## src/rtl/instruction_fetch_pkg.sv

```systemverilog
// Shared pipeline definitions for the instruction fetch stage.
// Holds the 32-bit word width, the default NOP and reset PC values, the
// fetch FSM state encodings, the hold-buffer record and a word-align helper.
package instruction_fetch_pkg;

  localparam int WORD_W = 32;

  typedef logic [WORD_W-1:0] word_t;

  localparam word_t NOP_INST_DEF = 32'h0000_0000;
  localparam word_t RESET_PC_DEF = 32'h0000_0000;

  // Fetch FSM encodings
  localparam logic [1:0] ST_IDLE  = 2'd0;
  localparam logic [1:0] ST_REQ   = 2'd1;
  localparam logic [1:0] ST_HOLD  = 2'd2;
  localparam logic [1:0] ST_DRAIN = 2'd3;

  // One fetched word together with the address it came from
  typedef struct packed {
    word_t inst;
    word_t pc;
  } fetch_word_t;

  function automatic word_t align_word(input word_t addr);
    return {addr[WORD_W-1:2], 2'b00};
  endfunction

endpackage

```

## src/rtl/instruction_fetch_if.sv

```systemverilog
// Instruction-memory request/ack bus.
//   imem_req     : request strobe, held with imem_addr until imem_ack
//   imem_addr    : word-aligned fetch address
//   imem_ack     : completion strobe; imem_rd_data valid in the same cycle
//   imem_rd_data : fetched instruction word
// master = fetch unit, slave = instruction memory.
interface instruction_fetch_if;
  import instruction_fetch_pkg::*;

  logic  imem_req;
  word_t imem_addr;
  logic  imem_ack;
  word_t imem_rd_data;

  modport master (
    output imem_req,
    output imem_addr,
    input  imem_ack,
    input  imem_rd_data
  );

  modport slave (
    input  imem_req,
    input  imem_addr,
    output imem_ack,
    output imem_rd_data
  );

endinterface

```

## src/rtl/instruction_fetch_if_id_register.sv

```systemverilog
// IF/ID pipeline register.
//   clk, reset        : clock, asynchronous active-high reset
//   load              : capture inst_in/pc_in, mark valid
//   flush             : replace contents with a bubble (NOP, invalid); wins over load
//   inst_in, pc_in    : word and its address from the fetch stage
//   inst_out, pc_out, pc_plus4_out, inst_valid : registered outputs to decode
// Neither load nor flush: contents hold (decode stalled).
module if_id_register
  import instruction_fetch_pkg::*;
#(
  parameter word_t NOP_INST = NOP_INST_DEF
) (
  input  logic  clk,
  input  logic  reset,
  input  logic  load,
  input  logic  flush,
  input  word_t inst_in,
  input  word_t pc_in,
  output word_t inst_out,
  output word_t pc_out,
  output word_t pc_plus4_out,
  output logic  inst_valid
);

  // IF -> ID boundary
  always_ff @(posedge clk or posedge reset) begin
    if (reset) begin
      inst_out     <= NOP_INST;
      pc_out       <= '0;
      pc_plus4_out <= '0;
      inst_valid   <= 1'b0;
    end else if (flush) begin
      // pc_out/pc_plus4_out keep their last value; only the word is bubbled
      inst_out   <= NOP_INST;
      inst_valid <= 1'b0;
    end else if (load) begin
      inst_out     <= inst_in;
      pc_out       <= pc_in;
      pc_plus4_out <= pc_in + 32'd4;
      inst_valid   <= 1'b1;
    end
  end

endmodule

```

## src/rtl/instruction_fetch.sv

```systemverilog
// Instruction fetch stage.
//   clk, reset           : clock, asynchronous active-high reset
//   stall_flag_id_in     : decode cannot accept; IF/ID holds
//   redirect_valid/_pc   : taken branch/jump target from downstream
//   imem (master)        : instruction-memory request/ack bus
//   inst_out, pc_out, pc_plus4_out, inst_valid : IF/ID register outputs
//   stall_flag_if_out    : fetch is waiting on memory with nothing ready
// FSM: IDLE (one cycle after reset) -> REQ (request at pc) -> HOLD (acked
// word parked while decode stalls) / DRAIN (discard the response to a
// request overtaken by a redirect).
module instruction_fetch
  import instruction_fetch_pkg::*;
#(
  parameter word_t RESET_PC = RESET_PC_DEF,
  parameter word_t NOP_INST = NOP_INST_DEF
) (
  input  logic                clk,
  input  logic                reset,
  input  logic                stall_flag_id_in,
  input  logic                redirect_valid,
  input  word_t               redirect_pc,
  instruction_fetch_if.master imem,
  output word_t               inst_out,
  output word_t               pc_out,
  output word_t               pc_plus4_out,
  output logic                inst_valid,
  output logic                stall_flag_if_out
);

  logic [1:0]  state;
  word_t       pc;
  word_t       drain_addr;
  fetch_word_t hold_p0;
  logic        vld_p0;

  logic  acked;
  logic  ifid_load;
  logic  ifid_flush;
  word_t ifid_inst;
  word_t ifid_pc;

  // A usable response only exists in REQ; acks in IDLE (stale after reset)
  // and in DRAIN (stale after redirect) are ignored.
  assign acked = (state == ST_REQ) && imem.imem_ack;

  // In DRAIN the abandoned request must stay stable on the bus until its ack,
  // even though pc already points at the redirect target.
  assign imem.imem_req  = (state == ST_REQ) || (state == ST_DRAIN);
  assign imem.imem_addr = (state == ST_DRAIN) ? drain_addr : pc;

  assign stall_flag_if_out = (state == ST_IDLE) || (state == ST_DRAIN) ||
                             ((state == ST_REQ) && !imem.imem_ack);

  // IF/ID steering: fresh ack goes straight through, otherwise the parked
  // word is released. With decode free and nothing to give, a bubble is
  // inserted so decode never sees the same word twice.
  always_comb begin
    ifid_load = 1'b0;
    ifid_inst = imem.imem_rd_data;
    ifid_pc   = pc;
    if (!redirect_valid && !stall_flag_id_in) begin
      if (acked) begin
        ifid_load = 1'b1;
      end else if ((state == ST_HOLD) && vld_p0) begin
        ifid_load = 1'b1;
        ifid_inst = hold_p0.inst;
        ifid_pc   = hold_p0.pc;
      end
    end
  end

  assign ifid_flush = redirect_valid || (!stall_flag_id_in && !ifid_load);

  // Fetch control; redirect outranks stall and ack
  always_ff @(posedge clk or posedge reset) begin
    if (reset) begin
      state  <= ST_IDLE;
      pc     <= RESET_PC;
      vld_p0 <= 1'b0;
    end else if (redirect_valid) begin
      pc     <= align_word(redirect_pc);
      vld_p0 <= 1'b0;
      if (((state == ST_REQ) || (state == ST_DRAIN)) && !imem.imem_ack) begin
        state <= ST_DRAIN;
      end else begin
        state <= ST_REQ;
      end
    end else begin
      case (state)
        ST_IDLE: state <= ST_REQ;
        ST_REQ: begin
          if (imem.imem_ack) begin
            if (stall_flag_id_in) begin
              // pc advances only when the parked word is released
              vld_p0 <= 1'b1;
              state  <= ST_HOLD;
            end else begin
              pc <= pc + 32'd4;
            end
          end
        end
        ST_HOLD: begin
          if (!stall_flag_id_in) begin
            pc     <= pc + 32'd4;
            vld_p0 <= 1'b0;
            state  <= ST_REQ;
          end
        end
        ST_DRAIN: begin
          if (imem.imem_ack) begin
            state <= ST_REQ;
          end
        end
        default: state <= ST_IDLE;
      endcase
    end
  end

  // Hold-buffer and drain-address payloads; emptiness is tracked by vld_p0/state
  always_ff @(posedge clk) begin
    if (!redirect_valid && acked && stall_flag_id_in) begin
      hold_p0.inst <= imem.imem_rd_data;
      hold_p0.pc   <= pc;
    end
    if (redirect_valid && (state == ST_REQ) && !imem.imem_ack) begin
      drain_addr <= pc;
    end
  end

  if_id_register #(
    .NOP_INST (NOP_INST)
  ) u_if_id (
    .clk          (clk),
    .reset        (reset),
    .load         (ifid_load),
    .flush        (ifid_flush),
    .inst_in      (ifid_inst),
    .pc_in        (ifid_pc),
    .inst_out     (inst_out),
    .pc_out       (pc_out),
    .pc_plus4_out (pc_plus4_out),
    .inst_valid   (inst_valid)
  );

endmodule

```

## src/flat_wrapper.sv

```systemverilog
// flat-port wrapper written by rule: the top's interface ports become plain ports
module instruction_fetch_flat import instruction_fetch_pkg::*;
#(
  parameter word_t RESET_PC = RESET_PC_DEF,
  parameter word_t NOP_INST = NOP_INST_DEF
)
  (clk, reset, stall_flag_id_in, redirect_valid, redirect_pc, inst_out, pc_out, pc_plus4_out, inst_valid, stall_flag_if_out, imem_imem_req, imem_imem_addr, imem_imem_ack, imem_imem_rd_data);
  instruction_fetch_if imem_i ();
  input  logic clk;
  input  logic reset;
  input  logic stall_flag_id_in;
  input  logic redirect_valid;
  input  word_t redirect_pc;
  output word_t inst_out;
  output word_t pc_out;
  output word_t pc_plus4_out;
  output logic inst_valid;
  output logic stall_flag_if_out;
  output wire logic [$bits(imem_i.imem_req)-1:0] imem_imem_req;
  output wire logic [$bits(imem_i.imem_addr)-1:0] imem_imem_addr;
  input wire logic [$bits(imem_i.imem_ack)-1:0] imem_imem_ack;
  input wire logic [$bits(imem_i.imem_rd_data)-1:0] imem_imem_rd_data;
  assign imem_imem_req = imem_i.imem_req;
  assign imem_imem_addr = imem_i.imem_addr;
  assign imem_i.imem_ack = imem_imem_ack;
  assign imem_i.imem_rd_data = imem_imem_rd_data;
  instruction_fetch #(.RESET_PC(RESET_PC), .NOP_INST(NOP_INST)) u_core (.clk(clk), .reset(reset), .stall_flag_id_in(stall_flag_id_in), .redirect_valid(redirect_valid), .redirect_pc(redirect_pc), .imem(imem_i), .inst_out(inst_out), .pc_out(pc_out), .pc_plus4_out(pc_plus4_out), .inst_valid(inst_valid), .stall_flag_if_out(stall_flag_if_out));
endmodule
```

## config.mk

```make
export PLATFORM = asap7
export DESIGN_NAME = instruction_fetch_flat
export DESIGN_NICKNAME = d
export VERILOG_FILES = /design/src/rtl/instruction_fetch_pkg.sv /design/src/rtl/instruction_fetch_if.sv /design/src/rtl/instruction_fetch_if_id_register.sv /design/src/rtl/instruction_fetch.sv /design/src/flat_wrapper.sv
export SDC_FILE = /design/constraint.sdc
export NUM_CORES = 1
export LEC_CHECK = 0
export BUFFER_PORTS_ARGS = -buffer_cell BUFx2_ASAP7_75t_R
export CAP_MARGIN = 0
export CORE_ASPECT_RATIO = 0.6
export CORE_MARGIN = 1.5
export CORE_UTILIZATION = 45
export CORNER = TC
export CTS_CLUSTER_DIAMETER = 30
export CTS_CLUSTER_SIZE = 28
export DETAILED_ROUTE_END_ITERATION = 8
export PLACE_DENSITY = 0.76
export SLEW_MARGIN = 10
export SYNTH_ARGS = -nofsm -noshare
export SYNTH_HDL_FRONTEND = slang
export SYNTH_SLANG_ARGS = --single-unit
```

## constraint.sdc

```tcl
# times in ps, capacitances in fF
create_clock -name clk -period 550 [get_ports clk]
set_input_delay 82.5 -clock clk [delete_from_list [all_inputs] [get_ports clk]]
set_output_delay 82.5 -clock clk [all_outputs]
set_load 3 [all_outputs]
```

# Word level (Yosys, flattened, before mapping)
# Index checks and enable logic that the tools add are counted.
# word_totals
register_bits,228
in_bits,69
# op_classes
n_addsub,2
eq_ne,7
n_reduce_logical,25
bitwise_logic,1
mux,30
# op_table
op,count
$mux W32,12
$add A32 B3 Y32 const B,2
$pmux W32 S2,1
$mux W2,6
$ne A3 B3 Y1 const B,4
$logic_and A1 B1 Y1,10
$mux W1,9
$pmux W2 S4,1
$reduce_and A4 Y1,2
$eq A2 B2 Y1 const B,2
$logic_not A1 Y1,4
$logic_or A1 B1 Y1,4
$reduce_and A2 Y1,2
$reduce_bool A3 Y1,1
$eq A2 B1 Y1 const B,1
$logic_not A2 Y1,1
$pmux W1 S2,1
$reduce_bool A2 Y1,1
$not A1 Y1,1

# Logic depth before layout (Yosys ltp)
# Gate-level depths: netlist of run 1.
# logic_depth
depth_word,10
mapped_depth,11
mapped_depth_nobuf,7

# Cells and area by module
# From an unflattened synthesis of run 1, not the netlist that was laid out.
# unflattened
hier_cells,1305
hier_area_um2,173.560
# by_module_without_submodules
mod,n_inst,seq_area_each_um2,cells_each,area_each_um2
instruction_fetch,1,39.337,794,100.704
if_id_register,1,36.013,511,72.856

# Least setup slack after synthesis of run 1
# Ideal clock, no wire load.
# synth_path
path_type,input port to flip-flop
start,input redirect_valid
end,register u_core.u_if_id.pc_plus4_out[21]
setup_time_ps,18.8
t_arrival_ps,378.2
stages,10
setup_slack_ps,153.0
t_required_ps,531.2
path_cell_list,BUFx6f -> OR2x6 -> BUFx6f -> OR4x1 -> BUFx2 -> OR5x1 -> AO21x1 -> OR3x1 -> XOR2x2 -> OA21x2
# synth_via
elab_chain_cells,8
word_cells_on_any_way,10
# synth_lines
item,line,text
"start, declared",flat_wrapper.sv:12,input logic redirect_valid;
branches (longest 8 deep; another with $add A32 B3 Y32),n/a,
"end signal, assigned",instruction_fetch_if_id_register.sv:39,pc_plus4_out <= pc_in + 32'd4;
"end, declared",instruction_fetch_if_id_register.sv:21,"output word_t pc_plus4_out,"
# Parallel ways; which one is timed is not known.
# A chain may end at the register's enable or synchronous reset.

# Worst setup path after layout of run 1
# layout_path
start,register u_core.vld_p0
end,register u_core.u_if_id.pc_plus4_out[30]
# layout_via
elab_chain_cells,9
word_cells_on_any_way,13
# layout_lines
item,line,text
"start, declared",instruction_fetch.sv:34,logic vld_p0;
"start signal, assigned",instruction_fetch.sv:79,vld_p0 <= 1'b0;
"start signal, assigned",instruction_fetch.sv:82,vld_p0 <= 1'b0;
"start signal, assigned",instruction_fetch.sv:95,vld_p0 <= 1'b1;
$logic_and A1 B1 Y1 (*),instruction_fetch.sv:64,end else if ((state == ST_HOLD) && vld_p0) begin
branches (longest 8 deep; another with $add A32 B3 Y32),n/a,
# Every way passes the cells marked *.

==> metrics.txt, run 1 <==
outcome completed; hold buffer count at CTS 0; Total GRT Usage 9.25%; worst path required time 619 ps; final hold vios 0; area growth from synthesis to layout 12.3%; latest clock arrival within the worst-skew pair 81 ps; arrival time worst endpoint 543 ps; H-Tree Depth 1; M2 WL 1.46 mm; synth warn 1; Post-CTS Setup Inserts 0; WL per Instance 2.47 um; Max-Cap Viols 0; share of cells above drive strength 1 33.6%; WL M4 447 um; max layer used M5; CTS tree done; Pwr per Cell Area 7420 nW/um2; first-pass GRT wire length 5.97 mm; clock slew at reported path FFs 25 ps; core area 362 um2; Hold Path Class input port to flip-flop; placed inst area 184 um2; Final Wtd Congestion 0.588; commonest non-fill, non-tap cell in the layout BUFx2; fin nets 1548; Synth Register Bits 218; critical path class flip-flop to flip-flop; Inst Count DP 1574; DR WL M3 1.82 mm; startpoint types flip-flop; Rows 54; CP endpoint kind flip-flop; DIE AREA 500 um2; PostCTS Resize Cnt 0; Final Slew Violations 0; post-synth cell types 33; FMAX 2110 MHz; total CTS buffers 11; Final Non-Filler Cells 1591; CP Max Fanout 52; final-layout fill cell count 1846; CTS root buf BUFx8; Peak VDD IR 2.78 mV; setup TNS 0 ps; Synth async-reset ratio 57.8%; vias post-DR 12000; Antenna Nets Post-Route 0; Num Clock Sinks 218; I/O pin count 200; Seq/Total Area, Yosys 44.6%; Tcrit/Tclk final 86.2%; final setup violation count 0; port bufs 191; DRC viols 0; Synth Flop Type DFFASRHQNx1; Lkg Pwr 142 nW; Starting Density 46.2%; Die Ht 17.9 um; Post-Synthesis Cells 1230; Worst slew margin 19.5%; TritonRoute pass-1 iters 4; Worst Tran Pin Value 257 ps; fin area 188 um2; via/cell ratio 7.57; grt total ovfl 0; Die X 27.9 um; area fraction of the dominant cell type after synthesis 28.6%; Routed WL 3.93 mm; post-synthesis cell area 167 um2; most frequent cells in the layout BUFx2, DFFASRHQNx1, TIEHIx1; Mapped Avg Cell Area 0.136 um2; # diodes 0; Worst Clk Skew 8.27 ps; CTS max path bufs 3; hpwl dp 2.90 mm; RSZ-0062 raised after global routing false; fin crit period 474 ps; top cells by area, synth DFFASRHQNx1, DFFHQNx1, AOI21x1; largest net degree at the start of global routing 89; vias in the first global route 10800; fin util 51.9%; DRT iter0 DRCs 316; post-synth top area cell DFFASRHQNx1
-- logic make-up (layout without fill, tap and decap cells) --
group / Yosys count / after routing / share of synthesized area (%)
AND/OR/NAND/NOR: 422 / 422 / 22.9
AO/OA/AOI/OAI: 340 / 340 / 21.8
flip-flops: 218 / 218 / 44.6
buffers and inverters: 217 / 340 / 7.71
XOR/XNOR: 31 / 31 / 2.97
other: 2 / 132 / 0.0523
-- registers in the layout (all words and copies together), names as in the netlist --
signal / flops
u_core.u_if_id.inst_valid: 1
u_core.state: 2
u_core.hold_p0: 62
u_core.pc: 30
u_core.u_if_id.inst_out: 32
u_core.vld_p0: 1
u_core.u_if_id.pc_plus4_out: 30
u_core.u_if_id.pc_out: 30
u_core.drain_addr: 30
-- final timing paths --
path	from	to	slack (ps)	depth (start not counted)
worst min register to register	u_core.drain_addr[17]	u_core.drain_addr[17]	51	1
worst max register to register	u_core.vld_p0	u_core.u_if_id.pc_plus4_out[30]	76	8
max in group asynchronous	reset	u_core.u_if_id.pc_out[21]	358	3
worst min-delay path	redirect_pc[13]	u_core.pc[13]	21	2
min in group asynchronous	reset	u_core.u_if_id.inst_out[5]	30	2
worst max-delay path	u_core.vld_p0	u_core.u_if_id.pc_plus4_out[30]	76	8
-- synth_stat cells, types with 42 or more instances --
cell,number
INVx1,110
BUFx2,100
OA21x2,72
DFFASRHQNx1,126
DFFHQNx1,92
OR3x1,42
AO21x1,99
NAND2x1,77
AND2x2,100
AOI21x1,92
NOR2x1,65
OR2x2,53
-- critical path: stages, from the launching register on --
cell	delay (ps)
DFFASRHQNx1	96
INVx1	42
AND4x1	84
BUFx6f	50
OAI21x1	24
NAND2x1	49
NOR3x1	46
AO21x1	32
OA211x2	34
-- final cells by class --
type                    instances  area [um2]  share of cell area (%)
clock buffers                  16        3.46                    1.84
clock inverters                 1       0.102                  0.0543
inverters                     110        4.86                    2.59
multi-input cells             793        79.7                    42.4
flip-flops and latches        218        74.6                    39.7
well taps                     108        3.15                    1.68
tie cells                     132        5.77                    3.07
repair buffers                213        16.2                    8.63
-- metal layers --
layer | global-route usage, % | up-vias
M1 | - | 4477
M2 | 21.8 | 6611
M3 | 17.8 | 770
M4 | 3.25 | 190
M5 | 2.60 | 0
M6 | 0 | 0
M7 | 0 | -
-- power breakdown --
group          internal (mW)  switching (mW)  leakage [nW]  total (mW)
Clock                  0.130           0.155          5.28       0.285
Sequential             0.582          0.0961          42.8       0.678
Combinational          0.208           0.224          94.3       0.431
Total                  0.919           0.475           142        1.39
-- through the flow --
step                hold slack [ps]  setup WS, ps  power [mW]
finish                         20.9          75.9        1.39
global route                   17.4          61.5        1.44
CTS                            20.9          79.6        1.40
detailed placement             52.4          75.7        1.12
global placement               51.6          77.8        1.12
floorplan                      50.7           129        1.01
No activity file was read; power rests on OpenSTA's default activity.
==> run 2, diff against run 1 <==
--- a/config.mk
+++ b/config.mk
@@ -5,7 +5,7 @@
 export SDC_FILE = /design/constraint.sdc
 export NUM_CORES = 1
 export LEC_CHECK = 0
-export BUFFER_PORTS_ARGS = -buffer_cell BUFx2_ASAP7_75t_R
+export BUFFER_PORTS_ARGS = -buffer_cell BUFx4_ASAP7_75t_R
 export CAP_MARGIN = 0
 export CORE_ASPECT_RATIO = 0.6
 export CORE_MARGIN = 1.5
@@ -14,6 +14,7 @@
 export CTS_CLUSTER_DIAMETER = 30
 export CTS_CLUSTER_SIZE = 28
 export DETAILED_ROUTE_END_ITERATION = 8
+export HOLD_SLACK_MARGIN = 2.0
 export PLACE_DENSITY = 0.76
 export SLEW_MARGIN = 10
 export SYNTH_ARGS = -nofsm -noshare
==> run 2 against run 1 <==
Critical path type unchanged. Critical path depth is the same. Clock skew grew 0.86 ps. Largest power group unchanged. Sequential share of layout area shrank 1.1 points.
==> metrics.txt, run 2 (same netlist as run 1, synthesis figures left out) <==
hold buffer count at CTS 0 (unchanged); final setup violation count 0 (unchanged); arrival time worst endpoint 552 ps (+8 ps); worst setup path end u_core.pc[28]; final hold vios 0 (unchanged); Lkg Pwr 154 nW (+8.2%); Hold Path Class input port to flip-flop; CP max stage delay 96 ps (about the same); CTS max path bufs 3 (unchanged); PnR worst setup slack 58.0 ps (-17.9 ps); # diodes 0 (unchanged); vias post-DR 12000 (-0.72%); outcome completed; Pwr per Cell Area 7400 nW/um2 (-0.32%); setup TNS 0 ps (unchanged); FMAX 2030 MHz (-3.6%); Tcrit/Tclk final 89.5% (+3.3 points); startpoint types flip-flop; area growth from synthesis to layout 15.6%; hold_ws 28.9 ps (+8.03 ps); flop2flop setup slack 58 ps (-18 ps); RSZ-0062 raised after global routing false; Worst Clk Skew 9.13 ps (+0.864 ps); CTS root buf BUFx8; Starting Density 46.2% (unchanged); CTS tree done; most frequent cells in the layout BUFx4, DFFASRHQNx1, TIEHIx1; WL per Instance 2.46 um (-0.29%); CP endpoint kind flip-flop; FF-to-FF End u_core.pc[28]; latest clock arrival within the worst-skew pair 81 ps (about the same); Post-CTS Setup Inserts 0 (unchanged); Final Non-Filler Cells 1590 (-0.063%); Num Clock Sinks 218 (unchanged); TritonRoute pass-1 iters 4 (unchanged); Total GRT Usage 9.26% (+0.0094 points); Die X 27.9 um (unchanged); Crit. Startpoint u_core.state[0]; share of cells above drive strength 1 33.6% (-0.045 points); first-pass GRT wire length 5.97 mm (+0.10%); fin nets 1547 (-0.065%); Worst Tran Pin Value 221 ps (-36.4 ps); total CTS buffers 11 (unchanged); WL M4 420 um (-6.0%); Largest register FFs 62 (unchanged); worst path required time 610 ps (-10 ps); crit-path cells BUFx3, INVx1, AND3x1, OAI21x1, OR3x1, OR2x2, XOR2x2, OA21x2; DRT iter0 DRCs 230 (-27%); port bufs 191 (unchanged); grt total ovfl 0 (unchanged); largest net degree at the start of global routing 89 (unchanged); Final Slew Violations 0 (unchanged); CP Max Fanout 26 (-50%); Final Wtd Congestion 0.589 (+0.24%); Rows 54 (unchanged); H-Tree Depth 1 (unchanged); vias in the first global route 10900 (+0.79%); DR WL M3 1.85 mm (+1.6%); PostCTS Resize Cnt 0 (unchanged); biggest regs u_core.hold_p0 (62), u_core.u_if_id.inst_out (32); Antenna Nets Post-Route 0 (unchanged); I/O pin count 200 (unchanged); RR Startpoint u_core.state[0]; Slowest cell on crit path OAI21x1; clock slew at reported path FFs 24 ps (about the same); Max-Cap Viols 0 (unchanged); dpl ws 75.5 ps (-0.149 ps); DRC viols 0 (unchanged); critical path class flip-flop to flip-flop; Inst Count DP 1573 (-0.064%); core area 362 um2 (unchanged); commonest non-fill, non-tap cell in the layout BUFx4; M2 WL 1.46 mm (unchanged); Peak VDD IR 2.77 mV (-0.45%); DIE AREA 500 um2 (unchanged); fin crit period 492 ps (+17.9 ps); via/cell ratio 7.52 (-0.66%); Die Ht 17.9 um (unchanged); hpwl dp 2.89 mm (-0.38%); fin util 53.4% (+1.5 points); Routed WL 3.92 mm (-0.36%); Worst slew margin 30.9% (+11 points); Top reg by flops u_core.hold_p0; Reg2Reg Depth 8 (unchanged)
-- run 2: cell type report --
class / count / area [um2]
clock inverter: 1 / 0.102
clock buffer: 16 / 3.46
fill: 1887 / 169
inverter: 110 / 4.86
multi-input combinational: 793 / 79.7
timing repair buffer: 212 / 21.7
tap: 108 / 3.15
tie: 132 / 5.77
sequential: 218 / 74.6
-- run 2: report_power, final --
part | switching, mW | leakage [nW] | total, mW | internal, mW
clock | 0.153 | 5.28 | 0.283 | 0.130
combinational | 0.224 | 106 | 0.471 | 0.247
sequential | 0.0950 | 42.8 | 0.677 | 0.582
-- run 2: stage by stage --
step / instance area (um2) / power [mW]
after detailed placement: 190 / 1.16
after CTS: 193 / 1.44
after global placement: 190 / 1.16
after global routing: 193 / 1.48
after floorplan: 173 / 1.01
final: 193 / 1.43
-- run 2: critical path, delay by kind of cell (launching register included) --
kind            cells  cell delay, ps
compound gates      2             116
xor+xnor            1              33
buf+inv             2              87
flops               1              58
simple gates        3             173
-- run 2: how the worst min path moves through the flow --
stage	startpoint	end	slack, ps	depth (start not counted)
after floorplan	u_core.drain_addr[11]	u_core.drain_addr[11]	51	1
after global placement	u_core.drain_addr[5]	u_core.drain_addr[5]	52	1
after detailed placement	u_core.drain_addr[5]	u_core.drain_addr[5]	52	1
after CTS	redirect_pc[23]	u_core.pc[23]	28	3
after global routing	redirect_pc[26]	u_core.pc[26]	28	2
final	imem_imem_rd_data[4]	u_core.hold_p0[36]	29	2
-- run 2: layer usage --
| layer | vias up | global-route usage (%) |
|---|---|---|
| M2 | 6571 | 21.9 |
| M5 | 2 | 2.51 |
| M3 | 726 | 17.9 |
| M4 | 187 | 3.14 |
| M1 | 4475 | - |
| M6 | 0 | 0 |
| M7 | - | 0 |
==> run 3, diff against run 2 <==
--- a/config.mk
+++ b/config.mk
@@ -16,6 +16,7 @@
 export DETAILED_ROUTE_END_ITERATION = 8
 export HOLD_SLACK_MARGIN = 2.0
 export PLACE_DENSITY = 0.76
+export RECOVER_POWER = 50
 export SLEW_MARGIN = 10
 export SYNTH_ARGS = -nofsm -noshare
 export SYNTH_HDL_FRONTEND = slang
==> run 3 against run 2 <==
The run now ends with max-capacitance violations, max-slew violations unresolved. Fmax is 1.5% lower. Count of clock-buffer cells in the layout is the same. Critical path type unchanged. Cell count did not move. Sequential cell count unchanged. Non-clock buffer count did not move.
==> metrics.txt, run 3 (same netlist as run 1, synthesis figures left out) <==
Max-Cap Viols 1 (+1); startpoint types flip-flop; largest net degree at the start of global routing 89 (unchanged); setup TNS 0 ps (unchanged); share of cells above drive strength 1 33.5% (-0.067 points); Tcrit/Tclk final 90.8% (+1.4 points); hpwl dp 2.89 mm (unchanged); biggest regs u_core.hold_p0 (62), u_core.u_if_id.inst_out (32); PostCTS Resize Cnt 0 (unchanged); hold buffer count at CTS 0 (unchanged); final hold vios 0 (unchanged); fin area 193 um2 (about the same); Post-CTS Setup Inserts 0 (unchanged); vias post-DR 12000 (-0.067%); Top reg by flops u_core.hold_p0; vias in the first global route 10900 (unchanged); Inst Count DP 1573 (unchanged); outcome finished, violations left; Lkg Pwr 154 nW (-0.29%); core area 362 um2 (unchanged); clock slew at reported path FFs 24 ps (about the same); CP Max Fanout 26 (unchanged); DRC viols 0 (unchanged); H-Tree Depth 1 (unchanged); CTS root buf BUFx8; Die Ht 17.9 um (unchanged); FMAX 2000 MHz (-1.5%); fin nets 1547 (unchanged); via/cell ratio 7.52 (about the same); Worst Clk Skew 9.07 ps (-0.0634 ps); RSZ-0062 raised after global routing false; Peak VDD IR 2.77 mV (about the same); Antenna Nets Post-Route 0 (unchanged); Largest register FFs 62 (unchanged); latest clock arrival within the worst-skew pair 81 ps (about the same); grt total ovfl 0 (unchanged); Routed WL 3.92 mm (unchanged); CP endpoint kind flip-flop; I/O pin count 200 (unchanged); Hold Path Class input port to flip-flop; most frequent cells in the layout BUFx4, DFFASRHQNx1, TIEHIx1; area growth from synthesis to layout 15.5% (about the same); WL per Instance 2.46 um (unchanged); Final Wtd Congestion 0.589 (unchanged); Final Non-Filler Cells 1590 (unchanged); commonest non-fill, non-tap cell in the layout BUFx4; critical path class flip-flop to flip-flop; DIE AREA 500 um2 (unchanged); worst path required time 610 ps (about the same); CTS max path bufs 3 (unchanged); total CTS buffers 11 (unchanged); arrival time worst endpoint 559 ps (+7 ps); # diodes 0 (unchanged); TritonRoute pass-1 iters 4 (unchanged); final setup violation count 0 (unchanged); Num Clock Sinks 218 (unchanged); Worst slew margin -128% (-160 points); Starting Density 46.2% (unchanged); fin util 53.3% (about the same); failing checks max-capacitance violations, max-slew violations; Die X 27.9 um (unchanged); Pwr per Cell Area 7410 nW/um2 (+0.10%); Rows 54 (unchanged); placed inst area 190 um2 (unchanged); Worst Tran Pin Value 729 ps (+508 ps); DRT iter0 DRCs 231 (+0.43%); Final Slew Violations 82 (+82); port bufs 191 (unchanged); Total GRT Usage 9.26% (unchanged); fin crit period 499 ps (+7.43 ps); CTS tree done; first-pass GRT wire length 5.97 mm (unchanged)
run 3: cell count changes in the layout (fill, tap and decap cells not counted):
cell / change
BUFx3: -4
BUFx6f: -1
BUFx2: +5
INVx4: -1
INVx1: +1
run 3: final cells by class:
type                            instances  area (um2)
Multi-Input combinational cell        793        79.7
Timing Repair Buffer                  212        21.6
Clock inverter                          1       0.102
Inverter                              110        4.81
Clock buffer                           16        3.46
Sequential cell                       218        74.6
Tap cell                              108        3.15
Fill cell                            1892         169
Tie cell                              132        5.77
run 3: final timing paths:
kind / slack, ps / end / from / cells past startpoint
hold reg to reg: 52 / u_core.drain_addr[5] / u_core.drain_addr[5] / 1
max in group asynchronous: 85 / u_core.u_if_id.inst_out[18] / reset / 3
setup / recovery: 51 / u_core.pc[28] / u_core.state[0] / 8
min in group asynchronous: 199 / u_core.u_if_id.inst_out[5] / reset / 2
setup reg to reg: 51 / u_core.pc[28] / u_core.state[0] / 8
hold / removal: 29 / u_core.hold_p0[36] / imem_imem_rd_data[4] / 2
run 3: stage by stage:
step                setup WS, ps  power, mW  hold WS (ps)
floorplan                    129       1.01          50.7
global placement            81.7       1.16          51.6
detailed placement          75.5       1.16          52.3
CTS                         69.2       1.44          28.3
global route                43.7       1.48          28.0
finish                      50.6       1.43          28.9
run 3: routing by layer:
layer  up-vias  wire (um)  track usage [%]
M4         185        421             3.14
M2        6565       1470             21.9
M3         726       1840             17.9
M5           2        186             2.51
M6           0          0                0
M1        4475          -                -
M7           -          0                0
run 3: report_power, final:
| group | switching, mW | internal, mW |
|---|---|---|
| sequential | 0.0949 | 0.582 |
| clock | 0.153 | 0.130 |
| combinational | 0.224 | 0.247 |
| total | 0.472 | 0.959 |
run 3: worst max-delay path, stage by stage (launching register included):
cell         delay, ps
DFFASRHQNx1         57
BUFx2               35
INVx1               60
AND3x1              87
OAI21x1             96
OR3x1               57
OR2x2               29
XOR2x2              33
OA21x2              20
